--- src/rtl/mem_port_arbiter_pkg.sv ---
// mem_port_arbiter_pkg: shared types for the RAM port arbiter.
// FSM state encodings, port ids and the fixed-priority helper.
package mem_port_arbiter_pkg;

  typedef enum logic [1:0] {
    ST_IDLE   = 2'd0,
    ST_ACCESS = 2'd1,
    ST_WAIT   = 2'd2,
    ST_ACK    = 2'd3
  } arb_state_t;

  localparam logic PORT_IF = 1'b0;
  localparam logic PORT_D  = 1'b1;

  function automatic logic fixed_pick(
    input logic data_prio
  );
    return data_prio ? PORT_D : PORT_IF;
  endfunction

endpackage

--- src/rtl/mem_arb_pick.sv ---
// mem_arb_pick: combinational 2-way picker.
// Chooses fetch or data port from the live requests.
module mem_arb_pick
  import mem_port_arbiter_pkg::*;
#(
  parameter bit RR        = 1'b0,
  parameter bit DATA_PRIO = 1'b1
) (
  input  logic if_req,
  input  logic d_req,
  input  logic last_grant,
  output logic grant
);

  logic both;
  logic only_d;
  logic only_if;

  assign both    = if_req & d_req;
  assign only_d  = d_req & ~if_req;
  assign only_if = if_req & ~d_req;

  // a lone request wins; a tie goes to rotation or fixed priority
  always_comb begin
    grant = PORT_IF;
    unique case (1'b1)
      both: begin
        if (RR)
          grant = ~last_grant;
        else
          grant = fixed_pick(DATA_PRIO);
      end
      only_d:  grant = PORT_D;
      only_if: grant = PORT_IF;
      default: grant = PORT_IF;
    endcase
  end

endmodule

--- src/rtl/mem_port_arbiter.sv ---
// mem_port_arbiter: shares one registered-read RAM port
// between instruction fetch and load/store, one op at a time.
module mem_port_arbiter
  import mem_port_arbiter_pkg::*;
#(
  parameter int ADDR_W    = 12,
  parameter int DATA_W    = 32,
  parameter bit DATA_PRIO = 1'b1,
  parameter bit RR        = 1'b0
) (
  input  logic              clk,
  input  logic              rst_n,
  input  logic              if_req,
  input  logic [ADDR_W-1:0] if_addr,
  output logic [DATA_W-1:0] if_rdata,
  output logic              if_ack,
  input  logic              d_req,
  input  logic              d_we,
  input  logic [ADDR_W-1:0] d_addr,
  input  logic [DATA_W-1:0] d_wdata,
  output logic [DATA_W-1:0] d_rdata,
  output logic              d_ack,
  output logic              ram_wea,
  output logic [ADDR_W-1:0] ram_addra,
  output logic [DATA_W-1:0] ram_dina,
  input  logic [DATA_W-1:0] ram_douta,
  output logic              busy
);

  arb_state_t state;
  arb_state_t nxt;

  logic              gnt;
  logic              any_req;
  logic              take;
  logic              last_grant;
  logic              lat_id;
  logic              lat_we;
  logic [ADDR_W-1:0] lat_addr;
  logic [DATA_W-1:0] lat_wdata;

  assign any_req = if_req | d_req;
  assign take    = (state == ST_IDLE) & any_req;

  mem_arb_pick #(
    .RR        (RR),
    .DATA_PRIO (DATA_PRIO)
  ) u_pick (
    .if_req     (if_req),
    .d_req      (d_req),
    .last_grant (last_grant),
    .grant      (gnt)
  );

  // state register
  always_ff @(posedge clk or negedge rst_n) begin
    if (!rst_n)
      state <= ST_IDLE;
    else
      state <= nxt;
  end

  // next state: writes skip the read wait cycle
  always_comb begin
    nxt = ST_IDLE;
    unique case (state)
      ST_IDLE:   nxt = any_req ? ST_ACCESS : ST_IDLE;
      ST_ACCESS: nxt = lat_we ? ST_ACK : ST_WAIT;
      ST_WAIT:   nxt = ST_ACK;
      ST_ACK:    nxt = ST_IDLE;
      default:   nxt = ST_IDLE;
    endcase
  end

  // latch the winner's request; held until the next grant
  always_ff @(posedge clk or negedge rst_n) begin
    if (!rst_n) begin
      lat_id     <= PORT_IF;
      lat_we     <= 1'b0;
      lat_addr   <= '0;
      lat_wdata  <= '0;
      last_grant <= PORT_IF;
    end else if (take) begin
      lat_id     <= gnt;
      last_grant <= gnt;
      if (gnt == PORT_D) begin
        lat_we    <= d_we;
        lat_addr  <= d_addr;
        lat_wdata <= d_wdata;
      end else begin
        lat_we    <= 1'b0;
        lat_addr  <= if_addr;
      end
    end
  end

  // capture read data into the winner's register only
  always_ff @(posedge clk or negedge rst_n) begin
    if (!rst_n) begin
      if_rdata <= '0;
      d_rdata  <= '0;
    end else if (state == ST_WAIT) begin
      if (lat_id == PORT_D)
        d_rdata  <= ram_douta;
      else
        if_rdata <= ram_douta;
    end
  end

  assign busy      = (state != ST_IDLE);
  assign ram_wea   = (state == ST_ACCESS) & lat_we;
  assign ram_addra = lat_addr;
  assign ram_dina  = lat_wdata;
  assign if_ack    = (state == ST_ACK) & (lat_id == PORT_IF);
  assign d_ack     = (state == ST_ACK) & (lat_id == PORT_D);

endmodule

--- config.mk ---
export PLATFORM = ihp-sg13g2
export DESIGN_NAME = mem_port_arbiter
export DESIGN_NICKNAME = d
export VERILOG_FILES = /design/src/rtl/mem_port_arbiter_pkg.sv /design/src/rtl/mem_arb_pick.sv /design/src/rtl/mem_port_arbiter.sv
export SDC_FILE = /design/constraint.sdc
export NUM_CORES = 1
export LEC_CHECK = 0
export BUFFER_PORTS_ARGS = -buffer_cell sg13g2_buf_2
export CORE_MARGIN = 20
export CORE_UTILIZATION = 35
export CTS_CLUSTER_DIAMETER = 200
export DETAILED_ROUTE_END_ITERATION = 8
export GPL_TIMING_DRIVEN = 0
export SLEW_MARGIN = 30
export SYNTH_ARGS = -nofsm -noshare
export SYNTH_HDL_FRONTEND = slang
export SYNTH_SLANG_ARGS = --single-unit
--- constraint.sdc ---
create_clock -name clk -period 1.1 [get_ports clk]
set_input_delay 0.22 -clock clk [delete_from_list [all_inputs] [get_ports clk]]
set_output_delay 0.22 -clock clk [all_outputs]
set_load 0.01 [all_outputs]
--- ihp-sg13g2_excerpts/config.mk ---
# Excerpt of ihp-sg13g2/config.mk
# The design's config.mk overrides what is set with ?=.
export DONT_USE_CELLS += \
sg13g2_lgcp_1 \
sg13g2_sighold \
sg13g2_slgcp_1 \
sg13g2_dfrbp_2
export IO_PLACER_V ?= Metal2
export IO_PLACER_H ?= Metal3
export MIN_ROUTING_LAYER    ?= Metal2
export MAX_ROUTING_LAYER    ?= Metal5
--- ihp-sg13g2_excerpts/tech.lef ---
# Excerpt of ihp-sg13g2/lef/sg13g2_tech.lef
LAYER Metal1
  TYPE ROUTING ;
  DIRECTION HORIZONTAL ;
  PITCH 0.42 ;
  WIDTH 0.16 ;
END Metal1
LAYER Metal2
  TYPE ROUTING ;
  DIRECTION VERTICAL ;
  PITCH 0.48 ;
  WIDTH 0.20 ;
END Metal2
LAYER Metal3
  TYPE ROUTING ;
  DIRECTION HORIZONTAL ;
  PITCH 0.42 ;
  WIDTH 0.20 ;
END Metal3
LAYER Metal4
  TYPE ROUTING ;
  DIRECTION VERTICAL ;
  PITCH 0.48 ;
  WIDTH 0.20 ;
END Metal4
LAYER Metal5
  TYPE ROUTING ;
  DIRECTION HORIZONTAL ;
  PITCH 0.42 ;
  WIDTH 0.20 ;
END Metal5
# Excerpt of ihp-sg13g2/lef/sg13g2_stdcell.lef
SITE CoreSite
  CLASS CORE ;
  SIZE 0.48 BY 3.78 ;
END CoreSite
--- ihp-sg13g2_excerpts/setRC.tcl ---
# Excerpt of ihp-sg13g2/setRC.tcl
# kohm/um and pF/um, for estimates until the routed wires are extracted.
set_layer_rc -layer Metal2 -resistance 2.53519E-03 -capacitance 1.69121E-04
set_layer_rc -layer Metal3 -resistance 1.54329E-03 -capacitance 1.82832E-04
set_layer_rc -layer Metal4 -resistance 6.31424E-04 -capacitance 1.66454E-04
set_layer_rc -layer Metal5 -resistance 6.84051E-04 -capacitance 8.57431E-05
set_wire_rc -signal -resistance 2.07259E-03 -capacitance 1.73072E-04
set_wire_rc -clock -resistance 2.48603E-03 -capacitance 1.44812E-04
--- ihp-sg13g2_excerpts/cells.lib ---
/* Excerpt of the cell library that the flow read, with its values unchanged. Cells: for some kinds
   of gate, the type with the most total area after synthesis of the first run. It also covers part
   of the worst setup path after layout of the first run. Delay tables are given for some arcs of
   that path, cut to the rows and columns near its slews and loads. Where several tables fit an
   arc's edges, the slowest sets its delay; tables that set no delay on this path are left out.
   Everything else is left out. */
/* ihp-sg13g2/lib/sg13g2_stdcell_typ_1p20V_25C.lib */
library (sg13g2_stdcell_typ_1p20V_25C) {
  delay_model : table_lookup;
  capacitive_load_unit (1,pf);
  leakage_power_unit : "1pW";
  time_unit : "1ns";
  voltage_unit : "1V";
  input_threshold_pct_fall : 50;
  input_threshold_pct_rise : 50;
  nom_temperature : 25;
  nom_voltage : 1.2;
  output_threshold_pct_fall : 50;
  output_threshold_pct_rise : 50;
  slew_lower_threshold_pct_fall : 20;
  slew_lower_threshold_pct_rise : 20;
  slew_upper_threshold_pct_fall : 80;
  slew_upper_threshold_pct_rise : 80;
  operating_conditions (sg13g2_stdcell_typ_1p20V_25C) {
    process : 1;
    temperature : 25;
    voltage : 1.2;
  }
  lu_table_template (TIMING_DELAY_7x7ds1) {
    variable_1 : input_net_transition;
    variable_2 : total_output_net_capacitance;
  }
  cell (sg13g2_buf_2) {
    area : 9.072;
    pin (X) {
      direction : "output";
      function : "A";
      timing () {
        related_pin : "A";
        timing_sense : positive_unate;
        timing_type : combinational;
        cell_rise (TIMING_DELAY_7x7ds1) {
          index_1 ("0.0186, 0.0966");
          index_2 ("0.001, 0.0468, 0.078, 0.1296");
          values ( \
            "0.0560683, 0.126202, 0.169967, 0.241918", \
            "0.0935084, 0.164723, 0.20844, 0.280341" \
          );
        }
      }
    }
    pin (A) {
      direction : "input";
      capacitance : 0.00261926;
      rise_capacitance : 0.002663;
      fall_capacitance : 0.00257552;
    }
  }
  cell (sg13g2_buf_8) {
    area : 23.5872;
    cell_leakage_power : 692.69;
    pin (X) {
      direction : "output";
      function : "A";
      timing () {
        related_pin : "A";
        timing_sense : positive_unate;
        timing_type : combinational;
        cell_rise (TIMING_DELAY_7x7ds1) {
          index_1 ("0.0186, 0.0966, 0.174");
          index_2 ("0.001, 0.1872");
          values ( \
            "0.0558704, 0.128711", \
            "0.0936785, 0.167695", \
            "0.118276, 0.194256" \
          );
        }
      }
    }
    pin (A) {
      direction : "input";
      capacitance : 0.00856578;
      rise_capacitance : 0.00870885;
      fall_capacitance : 0.00842272;
    }
  }
  cell (sg13g2_dfrbpq_1) {
    area : 48.9888;
    cell_leakage_power : 510.516;
    pin (Q) {
      direction : "output";
      function : "IQ";
    }
    pin (CLK) {
      direction : "input";
      capacitance : 0.00276968;
      rise_capacitance : 0.00296935;
      fall_capacitance : 0.00253673;
    }
    pin (D) {
      direction : "input";
      capacitance : 0.00141962;
      rise_capacitance : 0.00140953;
      fall_capacitance : 0.00142972;
    }
    pin (RESET_B) {
      direction : "input";
      capacitance : 0.00508666;
      rise_capacitance : 0.00509659;
      fall_capacitance : 0.00507838;
    }
    ff (IQ,IQN) {
      clear : "RESET_B'";
      clocked_on : "CLK";
      next_state : "D";
    }
  }
  cell (sg13g2_dfrbpq_2) {
    area : 50.8032;
    pin (Q) {
      direction : "output";
      function : "IQ";
      timing () {
        related_pin : "CLK";
        timing_sense : non_unate;
        timing_type : rising_edge;
        cell_fall (TIMING_DELAY_7x7ds1) {
          index_1 ("0.0186, 0.0966");
          index_2 ("0.001, 0.0468, 0.078");
          values ( \
            "0.166796, 0.229169, 0.264228", \
            "0.204373, 0.266674, 0.301771" \
          );
        }
      }
    }
    pin (CLK) {
      direction : "input";
      capacitance : 0.00277906;
      rise_capacitance : 0.00297907;
      fall_capacitance : 0.00254571;
    }
    pin (D) {
      direction : "input";
      capacitance : 0.00142328;
      rise_capacitance : 0.00141333;
      fall_capacitance : 0.00143324;
    }
    pin (RESET_B) {
      direction : "input";
      capacitance : 0.00513072;
      rise_capacitance : 0.00514108;
      fall_capacitance : 0.00512209;
    }
    ff (IQ,IQN) {
      clear : "RESET_B'";
      clocked_on : "CLK";
      next_state : "D";
    }
  }
  cell (sg13g2_mux2_1) {
    area : 18.144;
    cell_leakage_power : 246.339;
    pin (X) {
      direction : "output";
      function : "(!S*A0)+(S*A1)";
      timing () {
        related_pin : "S";
        timing_sense : negative_unate;
        timing_type : combinational;
        when : "(A0 * !A1)";
        cell_fall (TIMING_DELAY_7x7ds1) {
          index_1 ("0.0966, 0.174");
          index_2 ("0.001, 0.0234");
          values ( \
            "0.171992, 0.237997", \
            "0.193266, 0.259153" \
          );
        }
      }
    }
    pin (A0) {
      direction : "input";
      capacitance : 0.00278055;
      rise_capacitance : 0.00282301;
      fall_capacitance : 0.00273808;
    }
    pin (A1) {
      direction : "input";
      capacitance : 0.00288461;
      rise_capacitance : 0.0029269;
      fall_capacitance : 0.00284232;
    }
    pin (S) {
      direction : "input";
      capacitance : 0.00505031;
      rise_capacitance : 0.00509659;
      fall_capacitance : 0.00500403;
    }
  }
  cell (sg13g2_nand2b_2) {
    area : 14.5152;
    pin (Y) {
      direction : "output";
      function : "!(!A_N*B)";
      timing () {
        related_pin : "A_N";
        timing_sense : positive_unate;
        timing_type : combinational;
        cell_fall (TIMING_DELAY_7x7ds1) {
          index_1 ("0.0186, 0.0966, 0.174");
          index_2 ("0.001, 0.0468");
          values ( \
            "0.0842136, 0.188233", \
            "0.122387, 0.226631", \
            "0.148539, 0.254066" \
          );
        }
      }
    }
    pin (A_N) {
      direction : "input";
      capacitance : 0.00219968;
      rise_capacitance : 0.00223209;
      fall_capacitance : 0.00216728;
    }
    pin (B) {
      direction : "input";
      capacitance : 0.00561566;
      rise_capacitance : 0.00570838;
      fall_capacitance : 0.00552294;
    }
  }
  cell (sg13g2_nand3b_1) {
    area : 12.7008;
    cell_leakage_power : 134.524;
    pin (Y) {
      direction : "output";
      function : "!(!A_N*B*C)";
    }
    pin (A_N) {
      direction : "input";
      capacitance : 0.00222256;
      rise_capacitance : 0.00225252;
      fall_capacitance : 0.00219259;
    }
    pin (B) {
      direction : "input";
      capacitance : 0.00297309;
      rise_capacitance : 0.00307879;
      fall_capacitance : 0.00286738;
    }
    pin (C) {
      direction : "input";
      capacitance : 0.00298984;
      rise_capacitance : 0.00311115;
      fall_capacitance : 0.00286853;
    }
  }
  cell (sg13g2_nor2_2) {
    area : 10.8864;
    cell_leakage_power : 165.861;
    pin (Y) {
      direction : "output";
      function : "!(A+B)";
      timing () {
        related_pin : "A";
        timing_sense : negative_unate;
        timing_type : combinational;
        cell_rise (TIMING_DELAY_7x7ds1) {
          index_1 ("0.0186, 0.0966");
          index_2 ("0.001, 0.0234");
          values ( \
            "0.0393946, 0.106203", \
            "0.0627281, 0.136898" \
          );
        }
      }
    }
    pin (A) {
      direction : "input";
      capacitance : 0.00580332;
      rise_capacitance : 0.0057576;
      fall_capacitance : 0.00584904;
    }
    pin (B) {
      direction : "input";
      capacitance : 0.00560432;
      rise_capacitance : 0.00575112;
      fall_capacitance : 0.00545751;
    }
  }
}
# The excerpt's cells in the synthesized netlist of the first run
# cell_type n area_um2
set synth_cell_usage {}
lappend synth_cell_usage {dfrbpq_1 112 5486.7}
lappend synth_cell_usage {mux2_1 118 2141.0}
lappend synth_cell_usage {buf_8 8 188.7}
lappend synth_cell_usage {buf_2 3 27.2}
lappend synth_cell_usage {nand3b_1 2 25.4}
lappend synth_cell_usage {nor2_2 2 21.8}
lappend synth_cell_usage {nand2b_2 1 14.5}
lappend synth_cell_usage {{other types (13)} 20 217.7}
lappend synth_cell_usage {total 266 8123.1}

# Worst setup path after layout of the first run, arc by arc
# Loads are pin plus wire capacitance. Wire resistance can move a delay away from a plain table lookup.
dict set report layout_path_start {
  path_type {reg-to-reg}
  launch_clk_at_ns 0.2890
}
# cell_type pins edges input_wire_delay_ns input_transition_ns fanout output_load_pF cell_delay_ns t_out_ns
set layout_path_arcs {}
lappend layout_path_arcs {dfrbpq_2 CLK->Q rise->fall 0.0000 0.0286 6 0.0244 0.2032 0.4922}
lappend layout_path_arcs {nand2b_2 A_N->Y fall->fall 0.0002 0.0499 3 0.0154 0.1323 0.6247}
lappend layout_path_arcs {nor2_2 A->Y fall->rise 0.0001 0.0649 1 0.0095 0.0803 0.7051}
lappend layout_path_arcs {buf_8 A->X rise->rise 0.0000 0.0633 5 0.0567 0.0991 0.8042}
lappend layout_path_arcs {buf_8 A->X rise->rise 0.0008 0.0415 3 0.0150 0.0724 0.8775}
lappend layout_path_arcs {buf_2 A->X rise->rise 0.0001 0.0219 8 0.0608 0.1467 1.0243}
lappend layout_path_arcs {mux2_1 S->X rise->fall 0.0007 0.1300 1 0.0056 0.1947 1.2197}
dict set report layout_path_end {
  arrival_time_ns 1.2198
  t_required_ns 1.2708
  path_slack_ns 0.0510
}

==> results of run 1 <==
[metal layers]
metal | up-vias | GRT usage | share of wire
Metal1 | 1542 | - | -
Metal2 | 1361 | 0.1632 | 0.54
Metal3 | 6 | 0.1097 | 0.46
Metal5 | - | 0 | 0
Metal4 | 0 | 0 | 0.0031
[how the worst min path moves through the flow]
stage,slack (ns),cells after the start,to,start
floorplan,0.28,2,lat_we,lat_we
global placement,0.29,2,lat_we,lat_we
detailed placement,0.29,2,lat_we,lat_we
CTS,0.09,2,ram_dina[13],d_wdata[13]
global route,0.09,2,ram_dina[27],d_wdata[27]
finish,0.12,3,lat_we,d_we
[logic make-up after synthesis]
logic type,Yosys count,synth area share
flops,112,0.6755
simple gates,16,0.02010
compound gates,2,0.002680
mux,120,0.2685
buf+inv,16,0.03328
[critical path: cells and delay by family (launching register included)]
| kind | cells | cell delay [ns] |
|---|---|---|
| multiplexers | 1 | 0.19 |
| buffers and inverters | 3 | 0.32 |
| AND/OR/NAND/NOR | 2 | 0.21 |
| flip-flops | 1 | 0.20 |
[sequential cells by signal (all words and copies together) (netlist names)]
register   count
d_rdata       32
if_rdata      32
ram_dina      32
ram_addra     12
state          2
lat_id         1
lat_we         1
[power by group]
group | internal (uW) | switching [uW]
Clock | 2170 | 1110
Combinational | 3020 | 1940
Sequential | 8370 | 680
[cell type report]
cell class / instances / area, um2 / share of cell area
Buffer: 14 / 259.5 / 0.02352
Clock buffer: 17 / 749.3 / 0.06794
Inverter: 2 / 12.70 / 0.001152
Multi-Input combinational cell: 138 / 2370 / 0.2148
Sequential cell: 112 / 5490 / 0.4978
Timing Repair Buffer: 238 / 2148 / 0.1948
[metrics by stage]
stage                     instance area (um2)  instances
after global routing                    11030        521
after detailed placement                10180        499
after CTS                               11000        519
final                                   11030        521
after floorplan                          8123        266
after global placement                   9965        469
[timing repair]
| action | 4_1_cts | 5_1_grt |
|---|---|---|
| gates resized for setup | 14 | 3 |
| hold buffers | 0 | 0 |
| pin swaps | 2 | 2 |
| endpoints found under the setup margin | 80 | 10 |
| setup buffers | 3 | 2 |
[cells in the final DEF (no fill, tap or decap), drive strengths merged]
cell	instances
o21ai	1
mux2	120
nor2b	2
a21o	1
dfrbpq	112
nand3	1
nand3b	2
buf	269
nand2	1
and3	1
inv	2
nor2	4
and2	2
nand2b	3
==> flow_summary.yaml, run 1 <==
drt:
  dr_wl_metal3_um: 8358
  drc: 0
  wl_per_cell_um: 35.11
  viasPerCell: 5.583
  metal4_length_um: 57
  first_pass_iters: 4
  dr_total_vias: 2909
  drtIter0Drc: 77
  metal2_length_um: 9874
  finalWirelength_um: 18290
  ant_nets: 0
setup_path:
  crit_start: "state[0]"
  crit_fanout: 8
  slowest_delay_ns: 0.20
  cp_cell_sequence: "nand2b_2, nor2_2, buf_8, buf_8, buf_2, mux2_1"
  worstSetupPathType: "flop to flop"
  reg2reg_depth: 6
  reg2reg_to: "if_rdata[17]"
  slowest_stage: "dfrbpq_2"
  r2r-start: "state[0]"
  critical_path.endpoint: "if_rdata[17]"
  ff2ff_setup_slack_ns: 0.05
  critPathArrivalTime_ns: 1.22
  cpMostUsedCell: "buf_8"
  required_ns: 1.27
  end_kind: "flop"
  critPathLaunchType: "flop"
outcome:
  failed_checks: "fanout limit"
  outcome: "complete, but fails checks"
sta:
  slew-limit-headroom: 0.9069
  drv_fanout: 1
  final_max_slew_viol_count: 0
  finalCritPeriodShare: 0.9536
  whs_ns: 0.1152
  hold_viol: 0
  fmax_mhz: 953.3
  finalSetupViolCount: 0
  fin_tns_setup_ns: 0
  period_needed_ns: 1.049
  rsz0062_at_grt: "true"
  clock_skew_ns: 0.003412
  setup_ws_ns: 0.05104
  worst_pin_slew_ns: 0.2333
layout:
  fillerInstances: 1205
  fin_util: 0.4917
  layout.nets: 616
  drive_gt1_frac: 0.4914
  n_antenna_cell: 0
  area_delta_synth_final_pct: 35.78
die:
  nWellTaps: 0
  core_area_um2: 22430
  start_util: 0.3621
  die_h_um: 192.3
  die_area_um2: 37000
  die_x_um: 192.3
  ioPinCount: 205
  rows: 39
clock_tree:
  cts_buffers: 17
  cts_root_buf: "buf_8"
  clock_latency_ns: 0.29
  cts_htree_levels: 4
  clk_pin_slew_ns: 0.03
  clock_path_buffers: 2
  cts_tree: "done"
  cts_sinks: 112
global_routing:
  grt_pass1_vias: 3387
  grt_pass1_wl_um: 26630
  grt-ovfl-total: 0
  grt_antenna_before_repair: 0
  track_usage: 0.06676
  grt_max_degree: 17
power:
  power_density_nw_per_um2: 1568
  ir_drop_v: 0.01181
  leakage_uw: 0.8135
  power_uw: 17300
job:
  cap_viol_max_count: 0
synth:
  synth_flop_cell: "dfrbpq_1"
  syn_inst: 266
  ys_top_cells_by_count: "mux2_1 (118), dfrbpq_1 (112), buf_8 (8)"
  yosysMostFrequentCell: "mux2_1"
  yosys-top-cells-area: "dfrbpq_1 (68%), mux2_1 (26%), buf_8 (2.3%)"
  synth_top_cell_area_share: 0.6755
  synth_seq_cells: 112
  synth_area_um2: 8123
  yosys.cell_types.count: 20
  mappedNetlistNets: 359
  syn_avg_cell_area_um2: 30.54
  yosysSeqAreaShare: 0.6755
  yosysTopAreaCell: "dfrbpq_1"
  yosysWarnings: 1
place:
  hpwl_um: 14980
  io_buffer_count: 203
  gp_congestion: 0.6105
  preCtsSetupSlack_ns: -0.2316
min_path:
  hp-class: "input pin to flop"
Note: power is estimated with default switching activity, not from simulation.
==> inputs of run 2 (changes only) <==
==> constraint.sdc (replaced) <==
create_clock -name clk -period 1.1 [get_ports clk]
set_input_delay 0.22 -clock clk [delete_from_list [all_inputs] [get_ports clk]]
set_output_delay 0.22 -clock clk [all_outputs]
set_load 0.1 [all_outputs]
==> run 2 against run 1 <==
Register-to-register slack better by 0.02 ns. First-iteration DRC count up 30%. Setup slack worse by 0.023 ns. Clock power about the same. Critical path type is now flop to output pin. Routed wire length about the same. Critical endpoint is now ram_wea. Sequential cell count unchanged. The flow still finishes with violations (fanout limit). Largest power group is now combinational logic.
==> flow_summary.yaml, run 2 (synthesized netlist as in run 1, its figures left out) <==
outcome:
  outcome: "complete, but fails checks"
  failed_checks: "fanout limit"
sta:
  finalSetupViolCount: 0
  worst_pin_slew_ns: 0.2493
  hold_viol: 0
  rsz0062_at_grt: "true"
  slew-limit-headroom: 0.9006
  setup_ws_ns: 0.02790
  drv_fanout: 1
  fmax_mhz: 932.7
  final_max_slew_viol_count: 0
  period_needed_ns: 1.072
  finalCritPeriodShare: 0.9746
  clock_skew_ns: 0.002992
place:
  hpwl_um: 15020
  io_buffer_count: 203
  placed_cells: 499
  gp_congestion: 0.5817
  place_area_um2: 10190
  preCtsSetupSlack_ns: -0.3189
setup_path:
  cpLargestDelayFamily: "simple AND/OR/NAND/NOR gates"
  cp_cell_sequence: "nor2b_2, and2_2, buf_16"
  end_kind: "output pin"
  worstSetupPathType: "flop to output pin"
  slowest_stage: "dfrbpq_2"
  critPathLaunchType: "flop"
  crit_cells: 3
  required_ns: 0.88
  crit_fanout: 5
  critPathArrivalTime_ns: 0.85
  crit_buf_inv: 1
  slowest_delay_ns: 0.20
  reg2reg_depth: 6
global_routing:
  grt_max_degree: 17
  track_usage: 0.06724
  grt_pass1_vias: 3475
  grt_antenna_before_repair: 0
  grt_pass1_wl_um: 26740
  grt-ovfl-total: 0
power:
  power_density_nw_per_um2: 2157
  ir_drop_v: 0.02235
  leakage_uw: 0.8111
layout:
  fillerInstances: 1194
  fin_util: 0.4959
  drive_gt1_frac: 0.4971
  layout.nets: 618
  fin_cells: 523
  layout_common_cells: "buf_2 (213), mux2_1 (118), dfrbpq_1 (110), buf_1 (22), buf_16 (17)"
  n_antenna_cell: 0
  area_delta_synth_final_pct: 36.94
  final_area_um2: 11120
  final_common_cell: "buf_2"
drt:
  first_pass_iters: 3
  drtIter0Drc: 100
  viasPerCell: 5.545
  drc: 0
  ant_nets: 0
  finalWirelength_um: 18290
  wl_per_cell_um: 34.97
  dr_total_vias: 2900
job:
  cap_viol_max_count: 0
clock_tree:
  clock_latency_ns: 0.30
  cts_sinks: 112
  cts_buffers: 17
  clk_pin_slew_ns: 0.03
  cts_root_buf: "buf_8"
  cts_tree: "done"
  cts_htree_levels: 4
  clock_path_buffers: 2
min_path:
  hp-class: "input pin to flop"
  min_path_cells: 3
die:
  die_h_um: 192.3
  die_area_um2: 37000
  nWellTaps: 0
  die_x_um: 192.3
  core_area_um2: 22430
  start_util: 0.3621
  ioPinCount: 205
  rows: 39
==> run 2: cell types whose count changed in the layout (fill, tap and decap cells not counted), sizes merged <==
cell  previous run  this run
buf            269       271
==> run 2: per-stage QoR <==
step	hold slack, ns	setup TNS, ns	total power (uW)
5_1_grt	0.07770	-0.05008	24790
3_3_place_gp	0.2927	-74.94	20510
3_5_place_dp	0.2965	-16.09	20660
2_1_floorplan	0.2756	0	18200
4_1_cts	0.07873	-0.01440	24140
6_report	0.09977	0	24000
==> run 2: final cells by class <==
cell class	count	area, um2	share of cell area
buffer	14	259.5	0.02332
clock buffer	17	749.3	0.06736
inverter	2	10.89	0.0009786
multi-input combinational	138	2375	0.2135
sequential	112	5490	0.4936
timing repair buffer	240	2239	0.2013
==> run 2: worst paths after layout <==
path / slack, ns / from / end
setup / recovery: 0.03 / state[0] / ram_wea
hold / removal: 0.1 / d_we / lat_we
setup reg to reg: 0.07 / state[0] / if_rdata[27]
hold reg to reg: 0.31 / lat_we / lat_we
max in group asynchronous: 0.14 / rst_n / if_rdata[12]
min in group asynchronous: 0.45 / rst_n / if_rdata[29]
==> run 2: worst reg2reg max path: stages, from the launching register on <==
cell and delay [ns]:
dfrbpq_2 0.20, nand2b_2 0.13, nor2_2 0.08, buf_8 0.10, buf_8 0.07, buf_2 0.14
mux2_1 0.19
==> run 2: per-layer routing <==
metal | up-vias | wire length [um] | track usage
Metal1 | 1551 | - | -
Metal5 | - | 0 | 0
Metal4 | 0 | 8 | 0
Metal3 | 4 | 8836 | 0.1165
Metal2 | 1345 | 9443 | 0.1565
==> run 2: what timing repair did <==
item                                    4_1_cts  5_1_grt
pin swaps                                     2        2
setup buffers                                 4        3
endpoints found under the setup margin       92       78
hold buffers                                  0        0
resized for setup                            20        9
endpoints found under the hold margin         0        0
==> run 2: power by group <==
group / internal, uW / switching [uW]
Combinational: 3160 / 8480
Sequential: 8370 / 714
Clock: 2180 / 1100
Total: 13700 / 10300
==> inputs of run 3 (changes only) <==
--- a/config.mk
+++ b/config.mk
@@ -5,6 +5,7 @@
 export SDC_FILE = /design/constraint.sdc
 export NUM_CORES = 1
 export LEC_CHECK = 0
+export ABC_AREA = 1
 export BUFFER_PORTS_ARGS = -buffer_cell sg13g2_buf_2
 export CORE_MARGIN = 20
 export CORE_UTILIZATION = 35
==> run 3 against run 2 <==
The run still ends with fanout limit unresolved. Sequential share of layout area down 5.0 points. Via count grew 46%. Die area increased by 11%. Sequential power fell by 1%. Critical path type unchanged. Critical endpoint unchanged. Largest cell class unchanged.
==> flow_summary.yaml, run 3 <==
outcome:
  outcome: "complete, but fails checks"
  failed_checks: "fanout limit"
sta:
  whs_ns: 0.09027
  final_max_slew_viol_count: 0
  fmax_mhz: 942.2
  hold_viol: 0
  drv_fanout: 1
  finalSetupViolCount: 0
  period_needed_ns: 1.061
  fin_tns_setup_ns: 0
  slew-limit-headroom: 0.9055
  worst_pin_slew_ns: 0.2370
  clock_skew_ns: 0.005375
  finalCritPeriodShare: 0.9648
  rsz0062_at_grt: "true"
synth:
  mappedNetlistNets: 621
  syn_inst: 528
  synth-xor-area-share: 0.001565
  synth_seq_cells: 112
  yosys-top-cells-area: "dfrbpq_1 (59%), nand2_1 (17%), nand2_2 (15%)"
  syn_avg_cell_area_um2: 17.57
  yosys.cell_types.count: 15
  synth_comb_area_leader: "simple AND/OR/NAND/NOR gates"
  yosysMostFrequentCell: "nand2_1"
  yosysSeqAreaShare: 0.5914
  yosysTopAreaCell: "dfrbpq_1"
  yosysWarnings: 1
  synth_top_cell_area_share: 0.5914
  synth.area.mux_share: 0
  synthSimpleGateAreaFrac: 0.3565
  synth_flop_cell: "dfrbpq_1"
  synth_area_um2: 9277
  synth_compound_area_frac: 0
  ys_top_cells_by_count: "nand2_1 (215), nand2_2 (124), dfrbpq_1 (112)"
setup_path:
  reg2reg_depth: 7
  crit_fanout: 5
  slowest_stage: "dfrbpq_2"
  end_kind: "output pin"
  critPathLaunchType: "flop"
  reg2reg_to: "d_rdata[19]"
  ff2ff_setup_slack_ns: 0.09
  crit_buf_inv: 3
  cpLargestDelayFamily: "buffers and inverters"
  cp_cell_sequence: "inv_4, nand3_1, inv_2, buf_8"
  r2r-start: "state[0]"
  required_ns: 0.88
  critPathArrivalTime_ns: 0.84
  slowest_delay_ns: 0.21
  worstSetupPathType: "flop to output pin"
die:
  die_h_um: 202.8
  start_util: 0.3602
  rows: 42
  die_area_um2: 41130
  nWellTaps: 0
  core_area_um2: 25760
  die_x_um: 202.8
  ioPinCount: 205
power:
  ir_drop_v: 0.03688
  leakage_uw: 0.9227
  power_density_nw_per_um2: 1927
drt:
  viasPerCell: 5.306
  finalWirelength_um: 22910
  ant_nets: 0
  wl_per_cell_um: 28.64
  first_pass_iters: 4
  metal4_length_um: 109
  drtIter0Drc: 167
  drc: 0
  dr_total_vias: 4245
  metal2_length_um: 11690
  dr_wl_metal3_um: 11110
layout:
  n_antenna_cell: 0
  layout_common_cells: "buf_2 (220), nand2_1 (215), nand2_2 (124), dfrbpq_1 (109), buf_1 (38)"
  fillerInstances: 1524
  seq_area_um2: 5492
  layout.nets: 895
  final_common_cell: "buf_2"
  drive_gt1_frac: 0.4988
  area_delta_synth_final_pct: 33.46
  multi_input_area_um2: 3337
clock_tree:
  cts_sinks: 112
  clock_path_buffers: 2
  postCtsHoldBufs: 0
  clk_pin_slew_ns: 0.03
  cts_root_buf: "buf_8"
  clock_latency_ns: 0.30
  cts_buffers: 17
  cts_tree: "done"
  cts_htree_levels: 4
place:
  hpwl_um: 18500
  gp_congestion: 0.6046
  io_buffer_count: 204
global_routing:
  grt_pass1_vias: 4807
  grt-ovfl-total: 0
  track_usage: 0.07517
  grt_max_degree: 17
  grt_pass1_wl_um: 34730
  grt_antenna_before_repair: 0
min_path:
  min_path_cells: 3
  hp-class: "input pin to flop"
  hold_start: "ram_douta[11]"
  worstHoldEndpoint: "d_rdata[11]"
job:
  cap_viol_max_count: 0
==> run 3: cell types whose count changed after synthesis, sizes merged, moves of 2 or more <==
| cell | delta |
|---|---|
| nand2 | +338 |
| mux2 | -120 |
| nand3 | +34 |
| buf | +13 |
| inv | +4 |
| nand2b | -3 |
| and2 | -2 |
| nand3b | -2 |
| nor2 | +2 |
| nor2b | -2 |
| nor3 | +2 |
==> run 3: layout make-up <==
class                   count  share of cell area
flip-flops and latches    112              0.4436
clock buffers              17             0.06052
plain buffers              27             0.03458
multi-input cells         383              0.2695
inverters                   6            0.003810
repair buffers            255              0.1880
==> run 3: power by group <==
group | internal (uW) | switching, uW
Combinational | 2630 | 8950
Clock | 2180 | 1140
Sequential | 8260 | 712
Total | 13100 | 10800
==> run 3: kinds of logic (layout without fill, tap and decap cells) <==
logic type	after synthesis	count (layout)
xor gates and xnor gates	1	1
DFF	112	112
and+or+nand+nor	382	382
buffers and inverters	33	305
==> run 3: worst max-delay path by stage <==
stage,startpoint,to,slack [ns],cells after the start
finish,state[1],ram_wea,0.04,4
global route,state[1],ram_wea,-0.02,4
CTS,state[1],ram_wea,-0.02,4
detailed placement,rst_n,if_rdata[12],-0.36,5
global placement,rst_n,if_rdata[11],-0.74,1
floorplan,lat_id,d_ack,0.06,2
==> run 3: worst register-to-register path, delay by kind of cell, from the launching register on <==
kind	cells	stage delay (ns)
buffers and inverters	3	0.35
flip-flops	1	0.21
AND/OR/NAND/NOR	4	0.33
==> run 3: timing repair <==
item / 4_1_cts / 5_1_grt
pin swaps: 0 / 2
endpoints found under the setup margin: 92 / 71
resized for setup: 20 / 7
setup buffers: 2 / 3
==> run 3: metrics by stage <==
step | utilization | worst slack (ns) | instances | total power (uW) | cell area (um2)
after floorplan | - | 0.06262 | 528 | 17760 | 9292
after global placement | 0.4326 | -0.7435 | 732 | 20170 | 11140
after detailed placement | 0.4455 | -0.3574 | 778 | 20470 | 11480
after CTS | 0.4780 | -0.01954 | 797 | 23960 | 12310
after global routing | 0.4807 | -0.02205 | 800 | 24810 | 12380
final | 0.4807 | 0.03870 | 800 | 23860 | 12380
==> run 3: layer usage <==
| layer | part of all wire | track usage |
|---|---|---|
| Metal3 | 0.48 | 0.1310 |
| Metal5 | 0 | 0 |
| Metal4 | 0.0048 | 0 |
| Metal2 | 0.51 | 0.1737 |
